`src/rtl/hazard_scheduler.sv`:
```
// Decode-stage hazard controller: scoreboard of in-flight writes, issue/stall/flush decisions, stall counter.
// Latency: stall/bubble/flush are combinational from the scoreboard, FSM state and decode inputs in the same cycle.
// Backpressure: stall freezes PC and IF/ID until the producer leaves the hazard window; flush has priority over stall.
// Optional feature macro: HAZARD_FORWARDING_EN (adds fwd_sel1/fwd_sel2, stalls only on load-use).
module hazard_scheduler #(
    parameter int DEPTH        = 3,
    parameter bit WB_BYPASS    = 1'b1,
    parameter int FLUSH_CYCLES = 2
) (
    input  logic        clk,
    input  logic        rst,
    input  logic        id_valid,
    input  logic [4:0]  src1,
    input  logic [4:0]  src2,
    input  logic        src2_used,
    input  logic [4:0]  id_dest,
    input  logic        id_wb_en,
    input  logic        id_mem_r_en,
    input  logic        br_taken,
    output logic        stall,
    output logic        bubble,
    output logic        flush,
`ifdef HAZARD_FORWARDING_EN
    output logic [1:0]  fwd_sel1,
    output logic [1:0]  fwd_sel2,
`endif
    output logic [15:0] stall_cnt
);

    typedef struct packed {
        logic       v;
        logic [4:0] dest;
        logic       ld;
    } slot_t;

    typedef enum logic {S_RUN, S_FLUSH} state_t;

    localparam logic [3:0] CNT_RELOAD = 4'(FLUSH_CYCLES - 1);

    slot_t       slot_q [DEPTH];
    slot_t       slot_d [DEPTH];
    state_t      state_q, state_d;
    logic [3:0]  cnt_q, cnt_d;
    logic [15:0] stall_cnt_q, stall_cnt_d;

    logic [DEPTH-1:0] match1, match2;
    logic             hazard;
    logic             issue;

    // Per-slot source matches; the WB slot is invisible when the register file bypasses writes to reads.
    always_comb begin
        match1 = '0;
        match2 = '0;
        for (int i = 0; i < DEPTH; i++) begin
            match1[i] = (src1 != 5'd0) && slot_q[i].v && (slot_q[i].dest == src1) &&
                        ((i < DEPTH - 1) || !WB_BYPASS);
            match2[i] = (src2 != 5'd0) && slot_q[i].v && (slot_q[i].dest == src2) &&
                        ((i < DEPTH - 1) || !WB_BYPASS);
        end
    end

`ifdef HAZARD_FORWARDING_EN
    // With forwarding only a load still in EXE blocks its consumer, for exactly one cycle.
    always_comb begin
        hazard = id_valid && slot_q[0].v && slot_q[0].ld &&
                 (match1[0] || (src2_used && match2[0]));
    end

    // Forward source select: youngest matching slot wins (EXE=1, MEM=2), else register file.
    always_comb begin
        fwd_sel1 = 2'd0;
        fwd_sel2 = 2'd0;
        for (int i = DEPTH - 1; i >= 0; i--) begin
            if (i < 2 && match1[i]) begin
                fwd_sel1 = 2'(i + 1);
            end
            if (i < 2 && src2_used && match2[i]) begin
                fwd_sel2 = 2'(i + 1);
            end
        end
    end
`else
    // Full scoreboard interlock: any pending write to a read source blocks issue.
    always_comb begin
        hazard = id_valid && ((|match1) || (src2_used && (|match2)));
    end

    // The load flag only matters when forwarding; fold it into a sink so it is visibly intentional.
    logic unused_ld;
    always_comb begin
        unused_ld = id_mem_r_en;
        for (int i = 0; i < DEPTH; i++) begin
            unused_ld = unused_ld ^ slot_q[i].ld;
        end
    end
`endif

    // Control outputs; everything reads quiet while reset is held regardless of br_taken.
    always_comb begin
        flush  = !rst && (br_taken || (state_q == S_FLUSH));
        stall  = !rst && hazard && !flush;
        bubble = stall || flush;
        issue  = id_valid && !stall && !flush;
    end

    // Scoreboard shift: a stalled or flushed instruction enters EXE as an empty slot.
    always_comb begin
        slot_d[0] = '{v: issue && id_wb_en && (id_dest != 5'd0), dest: id_dest, ld: id_mem_r_en};
        for (int i = 1; i < DEPTH; i++) begin
            slot_d[i] = slot_q[i-1];
        end
    end

    // Flush window: br_taken starts (or restarts) a window of FLUSH_CYCLES cycles.
    always_comb begin
        state_d = state_q;
        cnt_d   = cnt_q;
        case (state_q)
            S_RUN: begin
                if (br_taken && FLUSH_CYCLES > 1) begin
                    state_d = S_FLUSH;
                    cnt_d   = CNT_RELOAD;
                end
            end
            S_FLUSH: begin
                if (br_taken) begin
                    cnt_d = CNT_RELOAD;
                end else if (cnt_q == 4'd1) begin
                    state_d = S_RUN;
                    cnt_d   = 4'd0;
                end else begin
                    cnt_d = cnt_q - 4'd1;
                end
            end
            default: begin
                state_d = S_RUN;
                cnt_d   = 4'd0;
            end
        endcase
    end

    // Saturating stall-cycle counter.
    always_comb begin
        stall_cnt_d = stall_cnt_q;
        if (stall && (stall_cnt_q != 16'hFFFF)) begin
            stall_cnt_d = stall_cnt_q + 16'd1;
        end
    end

    // State registers with synchronous reset.
    always_ff @(posedge clk) begin
        if (rst) begin
            for (int i = 0; i < DEPTH; i++) begin
                slot_q[i] <= '0;
            end
            state_q     <= S_RUN;
            cnt_q       <= 4'd0;
            stall_cnt_q <= 16'd0;
        end else begin
            for (int i = 0; i < DEPTH; i++) begin
                slot_q[i] <= slot_d[i];
            end
            state_q     <= state_d;
            cnt_q       <= cnt_d;
            stall_cnt_q <= stall_cnt_d;
        end
    end

    assign stall_cnt = stall_cnt_q;

endmodule

```
`config.mk`:
```
export PLATFORM = asap7
export DESIGN_NAME = hazard_scheduler
export DESIGN_NICKNAME = d
export VERILOG_FILES = /design/src/rtl/hazard_scheduler.sv
export SDC_FILE = /design/constraint.sdc
export NUM_CORES = 1
export LEC_CHECK = 0
export ABC_CLOCK_PERIOD_IN_PS = 531
export BUFFER_PORTS_ARGS = -buffer_cell BUFx2_ASAP7_75t_R
export CAP_MARGIN = 30
export CORE_ASPECT_RATIO = 1.2
export CORE_MARGIN = 1
export CORE_UTILIZATION = 51
export CORNER = BC
export CTS_CLUSTER_SIZE = 20
export DETAILED_ROUTE_END_ITERATION = 10
export PLACE_DENSITY = 0.76
export SLEW_MARGIN = 5
export SYNTH_ARGS = -nofsm -noshare
export SYNTH_HDL_FRONTEND = slang
export SYNTH_SLANG_ARGS = --single-unit
```
`constraint.sdc`:
```
# times in ps, capacitances in fF
create_clock -name clk -period 531 [get_ports clk]
set_input_delay 26.55 -clock clk [delete_from_list [all_inputs] [get_ports clk]]
set_output_delay 26.55 -clock clk [all_outputs]
set_load 1 [all_outputs]
```
# ---- Yosys cells after proc, flatten, opt, wreduce, memory -nomap -nowiden
# Memories as Yosys holds them, arrays and structs flattened.
# Cells that the tools add are included.
dict set report op_classes {
  n_addsub 2
  eq_ne 7
  mux 14
  bitwise 4
  reduce_logical 29
}
# operator count
set op_table {}
lappend op_table {{$mux 7} 3}
lappend op_table {{$eq 5x5->1} 4}
lappend op_table {{$logic_and 1x1->1} 18}
lappend op_table {{$add 16x1->16 const B} 1}
lappend op_table {{$ne 16x16->1 const B} 1}
lappend op_table {{$reduce_bool 5->1} 3}
lappend op_table {{$mux 4} 3}
lappend op_table {{$pmux 4 s2} 1}
lappend op_table {{$mux 1} 6}
lappend op_table {{$eq 4x1->1 const B} 1}
lappend op_table {{$reduce_or 2->1} 2}
lappend op_table {{$sub 4x1->4 const B} 1}
lappend op_table {{$logic_not 1->1} 3}
lappend op_table {{$logic_or 1x1->1} 3}
lappend op_table {{$or 1x1->1} 3}
lappend op_table {{$ne 2x2->1 const B} 1}
lappend op_table {{$pmux 1 s2} 1}
lappend op_table {{$not 1->1} 1}
dict set report word_totals {
  reg_bits 21
  mem_bits_rw 21
  in_bits 22
  out_inout_bits 19
  elab_cells 60
  memories 1
}
# memory depth width read_ports rd_clocked_by_memory_dff wr line_no
set memory_table {}
lappend memory_table {slot_q 3 7 2 0 3 40} ;# slot_t slot_q [DEPTH];

# ---- Logic depth before layout (Yosys ltp)
# Gate-level depths: netlist of run 1.
dict set report logic_depth {
  word_depth 15
  mapped_depth 8
}

# ---- Worst setup path after synthesis of run 1
# OpenSTA, ideal clock, no wires.
dict set report synth_path {
  path_kind {flip-flop to flip-flop}
  from {register stall_cnt_q[0], in the netlist stall_cnt[0]}
  to {register stall_cnt_q[10], in the netlist stall_cnt[10]}
  setup_ps 15.2
  t_arrival_ps 231.6
  slack_ps 284.2
  stages_incl_launch_ff 9
  path_buffers 1
  synth_period_minus_slack_ps 246.8
  path_cell_list {DFFHQNx1 OR4x1 OR2x2 OR3x2 OR4x1 OA21x2 BUFx12f NAND2x1 AND3x2}
}
dict set report synth_via {
  elab_chain_len 2
}
# item line_no
set synth_lines {}
lappend synth_lines {{start, declared} 44} ;# logic [15:0] stall_cnt_q, stall_cnt_d;
lappend synth_lines {{start signal, assigned} 165} ;# stall_cnt_q <= stall_cnt_d;
lappend synth_lines {{parallel branches: the longest is 2 deep, another holds $add 16x1->16} n/a}
# Parallel ways; which one is timed is not known.
# A chain may end at the register's enable or synchronous reset.

==> flow_summary.toml, run 1 <==
[status]
status = "finished clean"

[setup_path]
critPathCaptureType = "output pin"
worstSetupStartpoint = "slot_q[0][10]$_SDFF_PP0_"
worst_setup_path_start_kind = "flop"
required_worst_endpoint_ps = 504
critical_path_arrival_ps = 236
cp-endpoint = "stall"
critical_path.max_fanout = 5
worstSetupPathType = "reg2out"
critical_path.reg2reg.startpoint = "stall_cnt[0]$_SDFFE_PP0P_"
worstReg2RegEnd = "stall_cnt[13]$_SDFFE_PP0P_"
reg2reg_slack_ps = 271
r2r.worst_path.cells = 7

[finish]
antenna_cells = 0
layout.nets = 253
layout-area-overhead-vs-synth_pct = 21.1
layout.cells.non_filler = 286
final_layout_size_suffix_gt1_share_pct = 45.3

[sta]
maxSlewViolCount = 0
worstMarginPinSlew_ps = 101
finalHoldViolations = 0
setup_tns_ps = 0
fmax_mhz = 3810
final.min_clock_period_ps = 262
timing.final.crit_share_pct = 49.4
rsz_0062_raised_after_global_routing = "no"
finClkSkew_ps = 4.41
setup_violations = 0
slew-limit-headroom_pct = 68.6

[floorplan]
die_x_um = 8.34
initial_core_util_pct = 53.9
coreArea_um2 = 45.7
fp.dieArea_um2 = 80.2
placement_row_count = 27
io_pins = 41
die_y_extent_um = 9.61

[routing]
num_vias = 1752
postRouteAntennaNets = 0
post_drt_wl_per_cell_um = 1.50
drt-vias-per-instance = 6.13
drt_wl_total_um = 429
detail_route.drc_violations = 0
drt-initial-drc-count = 27
first_pass_iters = 2

[logic_synthesis]
synth_area_per_cell_um2 = 0.134
syn_area_um2 = 24.6
synth_nets = 206
yosys-top-cells-count = "DFFHQNx1_ASAP7_75t_R, INVx1_ASAP7_75t_R, NOR2x1_ASAP7_75t_R"
synth.top_cell.area_share_pct = 39.1
post_synth_num_cell_types = 26
async_reset_ff_share_pct = 0
synth_seq_cells = 33
post_synth_main_area_contributors = "DFFHQNx1_ASAP7_75t_R, XOR2x2_ASAP7_75t_R, NOR2x1_ASAP7_75t_R, XNOR2x2_ASAP7_75t_R, INVx1_ASAP7_75t_R"
yosysMostFrequentCell = "DFFHQNx1_ASAP7_75t_R"
syn_inst = 184
share_of_synthesized_area_occupied_by_flip_flops_and_latches_pct = 39.1
synthFlopType = "DFFHQNx1_ASAP7_75t_R"
synthDominantAreaCellType = "DFFHQNx1_ASAP7_75t_R"
synthesis.yosys.warnings = 1

[clock_tree]
cts_tree = "done"
clock_tree.buffer_depth = 2
cts.hold.buffers_added = 3
post_cts_resized = 0
cts_root_buffer = "BUFx2_ASAP7_75t_R"
worstSkewPairLatency_ps = 38
cts_buf_count = 5
ctsHtreeMaxLevel = 2
numClockSinks = 33
cts_setup_buffers = 0
clk_transition_reported_paths_ps = 25

[grt]
globalRoutem2Util_pct = 13.9
grt_max_degree = 21
globalRoute.busiestLayer = "M2"
wire_length_of_the_first_global_routing_pass_um = 691
m4_usage_pct = 2.75
gr-usage-m3_pct = 13.8
globalRoute.totalOverflow = 0
via_count_of_the_first_global_routing_pass = 1734
gr_util_all_layers_pct = 7.06

[place]
dpl.cell_count = 273
io_buffers = 39
dp_hpwl_um = 332
gp_congestion = 0.535

[flow_run]
cap_viol_max_count = 0

[power_and_ir_drop]
power.density_nw_per_um2 = 6500
ir_drop_mv = 1.30
power.leakage_uw = 0.0190

[min_path]
min_path_type = "in2reg"
==> placed cells by master (no fill, tap or decap), drive strengths merged <==
| master | instances |
|---|---|
| XNOR2 | 7 |
| OR3 | 5 |
| INV | 25 |
| OR2 | 3 |
| BUF | 52 |
| OA211 | 5 |
| OR4 | 4 |
| NOR2 | 15 |
| NAND2 | 4 |
| OAI21 | 2 |
| AOI22 | 1 |
| OR5 | 6 |
| XOR2 | 13 |
| AND2 | 9 |
| AO21 | 10 |
| AOI21 | 5 |
| DFFHQN | 33 |
| AND4 | 3 |
| AND5 | 4 |
| AOI211 | 3 |
| AND3 | 13 |
| OA21 | 10 |
==> cell families after synthesis <==
kind of cell / share of synthesized area (%)
flops: 39.1
buf+inv: 6.39
compound gates: 16.1
simple gates: 25.4
xor+xnor: 13.0
==> area by class of cell <==
class	instances	area, um2
inverter	25	1.09
tap	54	1.57
fill	265	15.8
timing repair buffer	44	3.21
multi-input combinational	122	13.4
clock buffer	8	0.904
sequential	33	9.62
==> flip-flops by register name, summed over array words and instances, names as in the netlist <==
register   count
slot_q        12
stall_cnt     16
state_q        1
cnt_q          4
==> critical path, stage by stage, from the launching register on <==
cell and delay, ps:
DFFHQNx1_ASAP7_75t_R 49, XOR2x2_ASAP7_75t_R 28, AND5x1_ASAP7_75t_R 30, OA211x2_ASAP7_75t_R 20
OA211x2_ASAP7_75t_R 26, NOR2x1_ASAP7_75t_R 21, INVx1_ASAP7_75t_R 9, BUFx2_ASAP7_75t_R 14
==> stage by stage <==
| stage | area, um2 | util [%] | worst slack, ps | hold WS (ps) | total power, uW |
|---|---|---|---|---|---|
| final | 29.8 | 65.3 | 269 | 6.24 | 194 |
| after global routing | 29.8 | 65.3 | 259 | 3.89 | 199 |
| after CTS | 29.7 | 65.0 | 268 | 0.0281 | 194 |
| after detailed placement | 28.6 | 62.5 | 237 | 40.0 | 124 |
| after global placement | 28.6 | 62.5 | 238 | 39.5 | 124 |
| after floorplan | 24.6 | - | 284 | 28.7 | 118 |
==> worst min path at each step <==
| stage | startpoint | endpoint | slack [ps] | cells after the start |
|---|---|---|---|---|
| CTS | id_dest[3] | slot_q[0][4]$_SDFF_PP0_ | 0.03 | 2 |
| global placement | stall_cnt[15]$_SDFFE_PP0P_ | stall_cnt[15]$_SDFFE_PP0P_ | 40 | 1 |
| global route | br_taken | cnt_q[0]$_SDFFE_PP0P_ | 4 | 2 |
| detailed placement | stall_cnt[15]$_SDFFE_PP0P_ | stall_cnt[15]$_SDFFE_PP0P_ | 40 | 1 |
| floorplan | id_dest[0] | slot_q[0][1]$_SDFF_PP0_ | 29 | 1 |
| finish | br_taken | cnt_q[0]$_SDFFE_PP0P_ | 6 | 2 |
==> routing by layer <==
layer,wire length (um),up-vias
M1,-,723
M2,159,891
M6,0,0
M7,0,-
M4,39,30
M3,198,108
M5,32,0
==> where the power goes <==
part / internal (uW) / switching (uW)
sequential: 95.3 / 2.95
combinational: 14.2 / 8.72
clock: 40.3 / 32.3
total: 150 / 44.0
Power figures use the tool's default switching activity.
==> inputs of run 2 (changes only) <==
--- a/config.mk
+++ b/config.mk
@@ -5,7 +5,8 @@
 export SDC_FILE = /design/constraint.sdc
 export NUM_CORES = 1
 export LEC_CHECK = 0
-export ABC_CLOCK_PERIOD_IN_PS = 531
+export ABC_AREA = 1
+export ABC_CLOCK_PERIOD_IN_PS = 270
 export BUFFER_PORTS_ARGS = -buffer_cell BUFx2_ASAP7_75t_R
 export CAP_MARGIN = 30
 export CORE_ASPECT_RATIO = 1.2
@@ -14,7 +15,7 @@
 export CORNER = BC
 export CTS_CLUSTER_SIZE = 20
 export DETAILED_ROUTE_END_ITERATION = 10
-export PLACE_DENSITY = 0.76
+export PLACE_DENSITY = 0.75
 export SLEW_MARGIN = 5
 export SYNTH_ARGS = -nofsm -noshare
 export SYNTH_HDL_FRONTEND = slang
==> constraint.sdc (replaced) <==
# times in ps, capacitances in fF
create_clock -name clk -period 270 [get_ports clk]
set_input_delay 13.5 -clock clk [delete_from_list [all_inputs] [get_ports clk]]
set_output_delay 13.5 -clock clk [all_outputs]
set_load 1 [all_outputs]
==> run 2 against run 1 <==
- flip-flop and latch count did not move
- hold slack improved by 0.38 ps
- sequential share of layout area down 6.3 points
- via count up 16%
- largest cell class unchanged
==> flow_summary.toml, run 2 <==
[finish]
num-fill-cells = 353
antenna_cells = 0
final_common_cell = "BUFx2_ASAP7_75t_R"
layout-area-overhead-vs-synth_pct = 18.4
layout.nets = 317
ff_latch_area_um2 = 9.62
layout.cells.non_filler = 358
layout.cells.most_common_list = "BUFx2_ASAP7_75t_R, DFFHQNx1_ASAP7_75t_R, INVx1_ASAP7_75t_R, NOR2x1_ASAP7_75t_R, NAND2x1_ASAP7_75t_R"
largest_register_ffs = 16
final_layout_size_suffix_gt1_share_pct = 35.5
multiInputGateArea_um2 = 19.5

[setup_path]
worstSetupPathType = "reg2out"
critical_path_arrival_ps = 235
reg2reg_slack_ps = 49
required_worst_endpoint_ps = 257
critical_path_max_stage_delay_ps = 49
critical_path.max_fanout = 18
critical_path.reg2reg.startpoint = "stall_cnt[0]$_SDFFE_PP0P_"
worst_path_buf_inv = 4
cell_chain_of_the_critical_path = "INVx1 > OAI21x1 > NOR2x1 > NAND3x1 > AOI21x1 > OAI21x1 > BUFx3 > INVx1 > BUFx2"
critPathCaptureType = "output pin"
r2r.worst_path.cells = 8
worstReg2RegEnd = "stall_cnt[7]$_SDFFE_PP0P_"
path_delay_family = "buffers and inverters"
critPathSlowestCell = "DFFHQNx1_ASAP7_75t_R"
worst_setup_path_start_kind = "flop"

[routing]
detail_route.drc_violations = 0
num_vias = 2040
drt-initial-drc-count = 24
first_pass_iters = 2
post_drt_wl_per_cell_um = 1.39
postRouteAntennaNets = 0
drt_wl_total_um = 499
drt-vias-per-instance = 5.70

[status]
status = "finished clean"

[grt]
gr_util_all_layers_pct = 6.88
via_count_of_the_first_global_routing_pass = 2082
wire_length_of_the_first_global_routing_pass_um = 864
grt_max_degree = 25
globalRoute.totalOverflow = 0

[floorplan]
io_pins = 41
die_x_um = 9.16
coreArea_um2 = 59.7
fp.dieArea_um2 = 96.9
initial_core_util_pct = 52.5
die_y_extent_um = 10.6
placement_row_count = 31

[clock_tree]
post_cts_resized = 0
ctsHtreeMaxLevel = 2
cts_buf_count = 5
cts_root_buffer = "BUFx2_ASAP7_75t_R"
cts_setup_buffers = 0
cts_tree = "done"
clk_transition_reported_paths_ps = 21
worstSkewPairLatency_ps = 37
clock_tree.buffer_depth = 2
numClockSinks = 33
cts.hold.buffers_added = 13

[logic_synthesis]
synth_area_per_cell_um2 = 0.131
synth_nets = 262
synthesis.yosys.warnings = 1
post_synth_num_cell_types = 27
syn_area_um2 = 31.3
async_reset_ff_share_pct = 0
synth_seq_cells = 33
share_of_synthesized_area_occupied_by_flip_flops_and_latches_pct = 30.7
yosysMostFrequentCell = "DFFHQNx1_ASAP7_75t_R"
synth.top_cell.area_share_pct = 30.7
synthDominantAreaCellType = "DFFHQNx1_ASAP7_75t_R"
yosys-top-cells-count = "DFFHQNx1_ASAP7_75t_R, INVx1_ASAP7_75t_R, NOR2x1_ASAP7_75t_R"
synthFlopType = "DFFHQNx1_ASAP7_75t_R"
syn_inst = 240
post_synth_main_area_contributors = "DFFHQNx1_ASAP7_75t_R, XOR2x2_ASAP7_75t_R, AOI21x1_ASAP7_75t_R, OAI21x1_ASAP7_75t_R, NOR2x1_ASAP7_75t_R"

[sta]
rsz_0062_raised_after_global_routing = "no"
postLayoutSetupSlackWorst_ps = 21.3
slew-limit-headroom_pct = 74.8
final.min_clock_period_ps = 249
setup_violations = 0
maxSlewViolCount = 0
setup_tns_ps = 0
timing.final.crit_share_pct = 92.1
worstMarginPinSlew_ps = 80.5
finalHoldViolations = 0
fmax_mhz = 4020
finClkSkew_ps = 3.19
holdWs_ps = 6.63

[power_and_ir_drop]
power.leakage_uw = 0.0220
ir_drop_mv = 2.83
power.density_nw_per_um2 = 9320
design_power_total_uw = 346

[place]
gp_congestion = 0.521
dpl.cell_count = 337
io_buffers = 39
dp_hpwl_um = 397
post-place-ws_ps = 47.9

[flow_run]
cap_viol_max_count = 0

[min_path]
worstHoldStart = "rst"
worstHoldEndpoint = "cnt_q[0]$_SDFFE_PP0P_"
min_path_type = "in2reg"
whs_path_depth = 3
[run 2: how the worst max path moves through the flow]
| stage | start | to | cells past startpoint |
|---|---|---|---|
| after detailed placement | stall_cnt[0]$_SDFFE_PP0P_ | stall_cnt[10]$_SDFFE_PP0P_ | 8 |
| final | slot_q[0][12]$_SDFF_PP0_ | stall | 9 |
| after CTS | slot_q[0][12]$_SDFF_PP0_ | stall | 9 |
| after floorplan | stall_cnt[1]$_SDFFE_PP0P_ | stall_cnt[9]$_SDFFE_PP0P_ | 9 |
| after global placement | stall_cnt[0]$_SDFFE_PP0P_ | stall_cnt[10]$_SDFFE_PP0P_ | 8 |
| after global routing | slot_q[0][12]$_SDFF_PP0_ | stall | 9 |
[run 2: report_power, final]
group          leakage [uW]  internal (uW)  switching [uW]
Clock              0.000348           39.0            60.2
Combinational        0.0162           27.6            26.0
Sequential          0.00539            187            5.93
Total                0.0220            254            92.1
[run 2: cells by family (layout without fill, tap and decap cells)]
kind of cell / Yosys count / count (layout) / synth area share, %
buf+inv: 40 / 96 / 6.93
simple gates: 94 / 94 / 32.4
compound gates: 51 / 51 / 18.7
xor+xnor: 22 / 22 / 11.3
flops: 33 / 33 / 30.7
[run 2: through the flow]
| stage | util (%) | cell area, um2 |
|---|---|---|
| after floorplan | - | 31.3 |
| after global placement | 59.6 | 35.6 |
| after detailed placement | 59.6 | 35.6 |
| after CTS | 62.2 | 37.1 |
| after global routing | 62.2 | 37.1 |
| final | 62.2 | 37.1 |
[run 2: layout make-up]
cell class / count / share of cell area, %
timing repair buffer: 55 / 10.9
tap: 62 / 4.87
clock buffer: 8 / 1.57
sequential: 33 / 25.9
multi-input combinational: 167 / 52.7
inverter: 33 / 4.05
[run 2: worst register-to-register path, stage by stage, from the launching register on]
cell                  delay (ps)
DFFHQNx1_ASAP7_75t_R          58
NOR2x2_ASAP7_75t_R            20
NAND3x2_ASAP7_75t_R           17
NOR3x2_ASAP7_75t_R            19
NAND3x2_ASAP7_75t_R           22
NOR3x2_ASAP7_75t_R            15
NOR2x2_ASAP7_75t_R            32
NAND2x1_ASAP7_75t_R           14
AOI21x1_ASAP7_75t_R           10
[run 2: per-layer routing]
layer  global-route usage, %  up-vias  routed length (um)
M5                      3.23        0                  26
M3                      14.7       78                 250
M4                      1.77       30                  26
M1                         -      873                   -
M7                         0        -                   0
M2                      13.6     1059                 196
M6                         0        0                   0
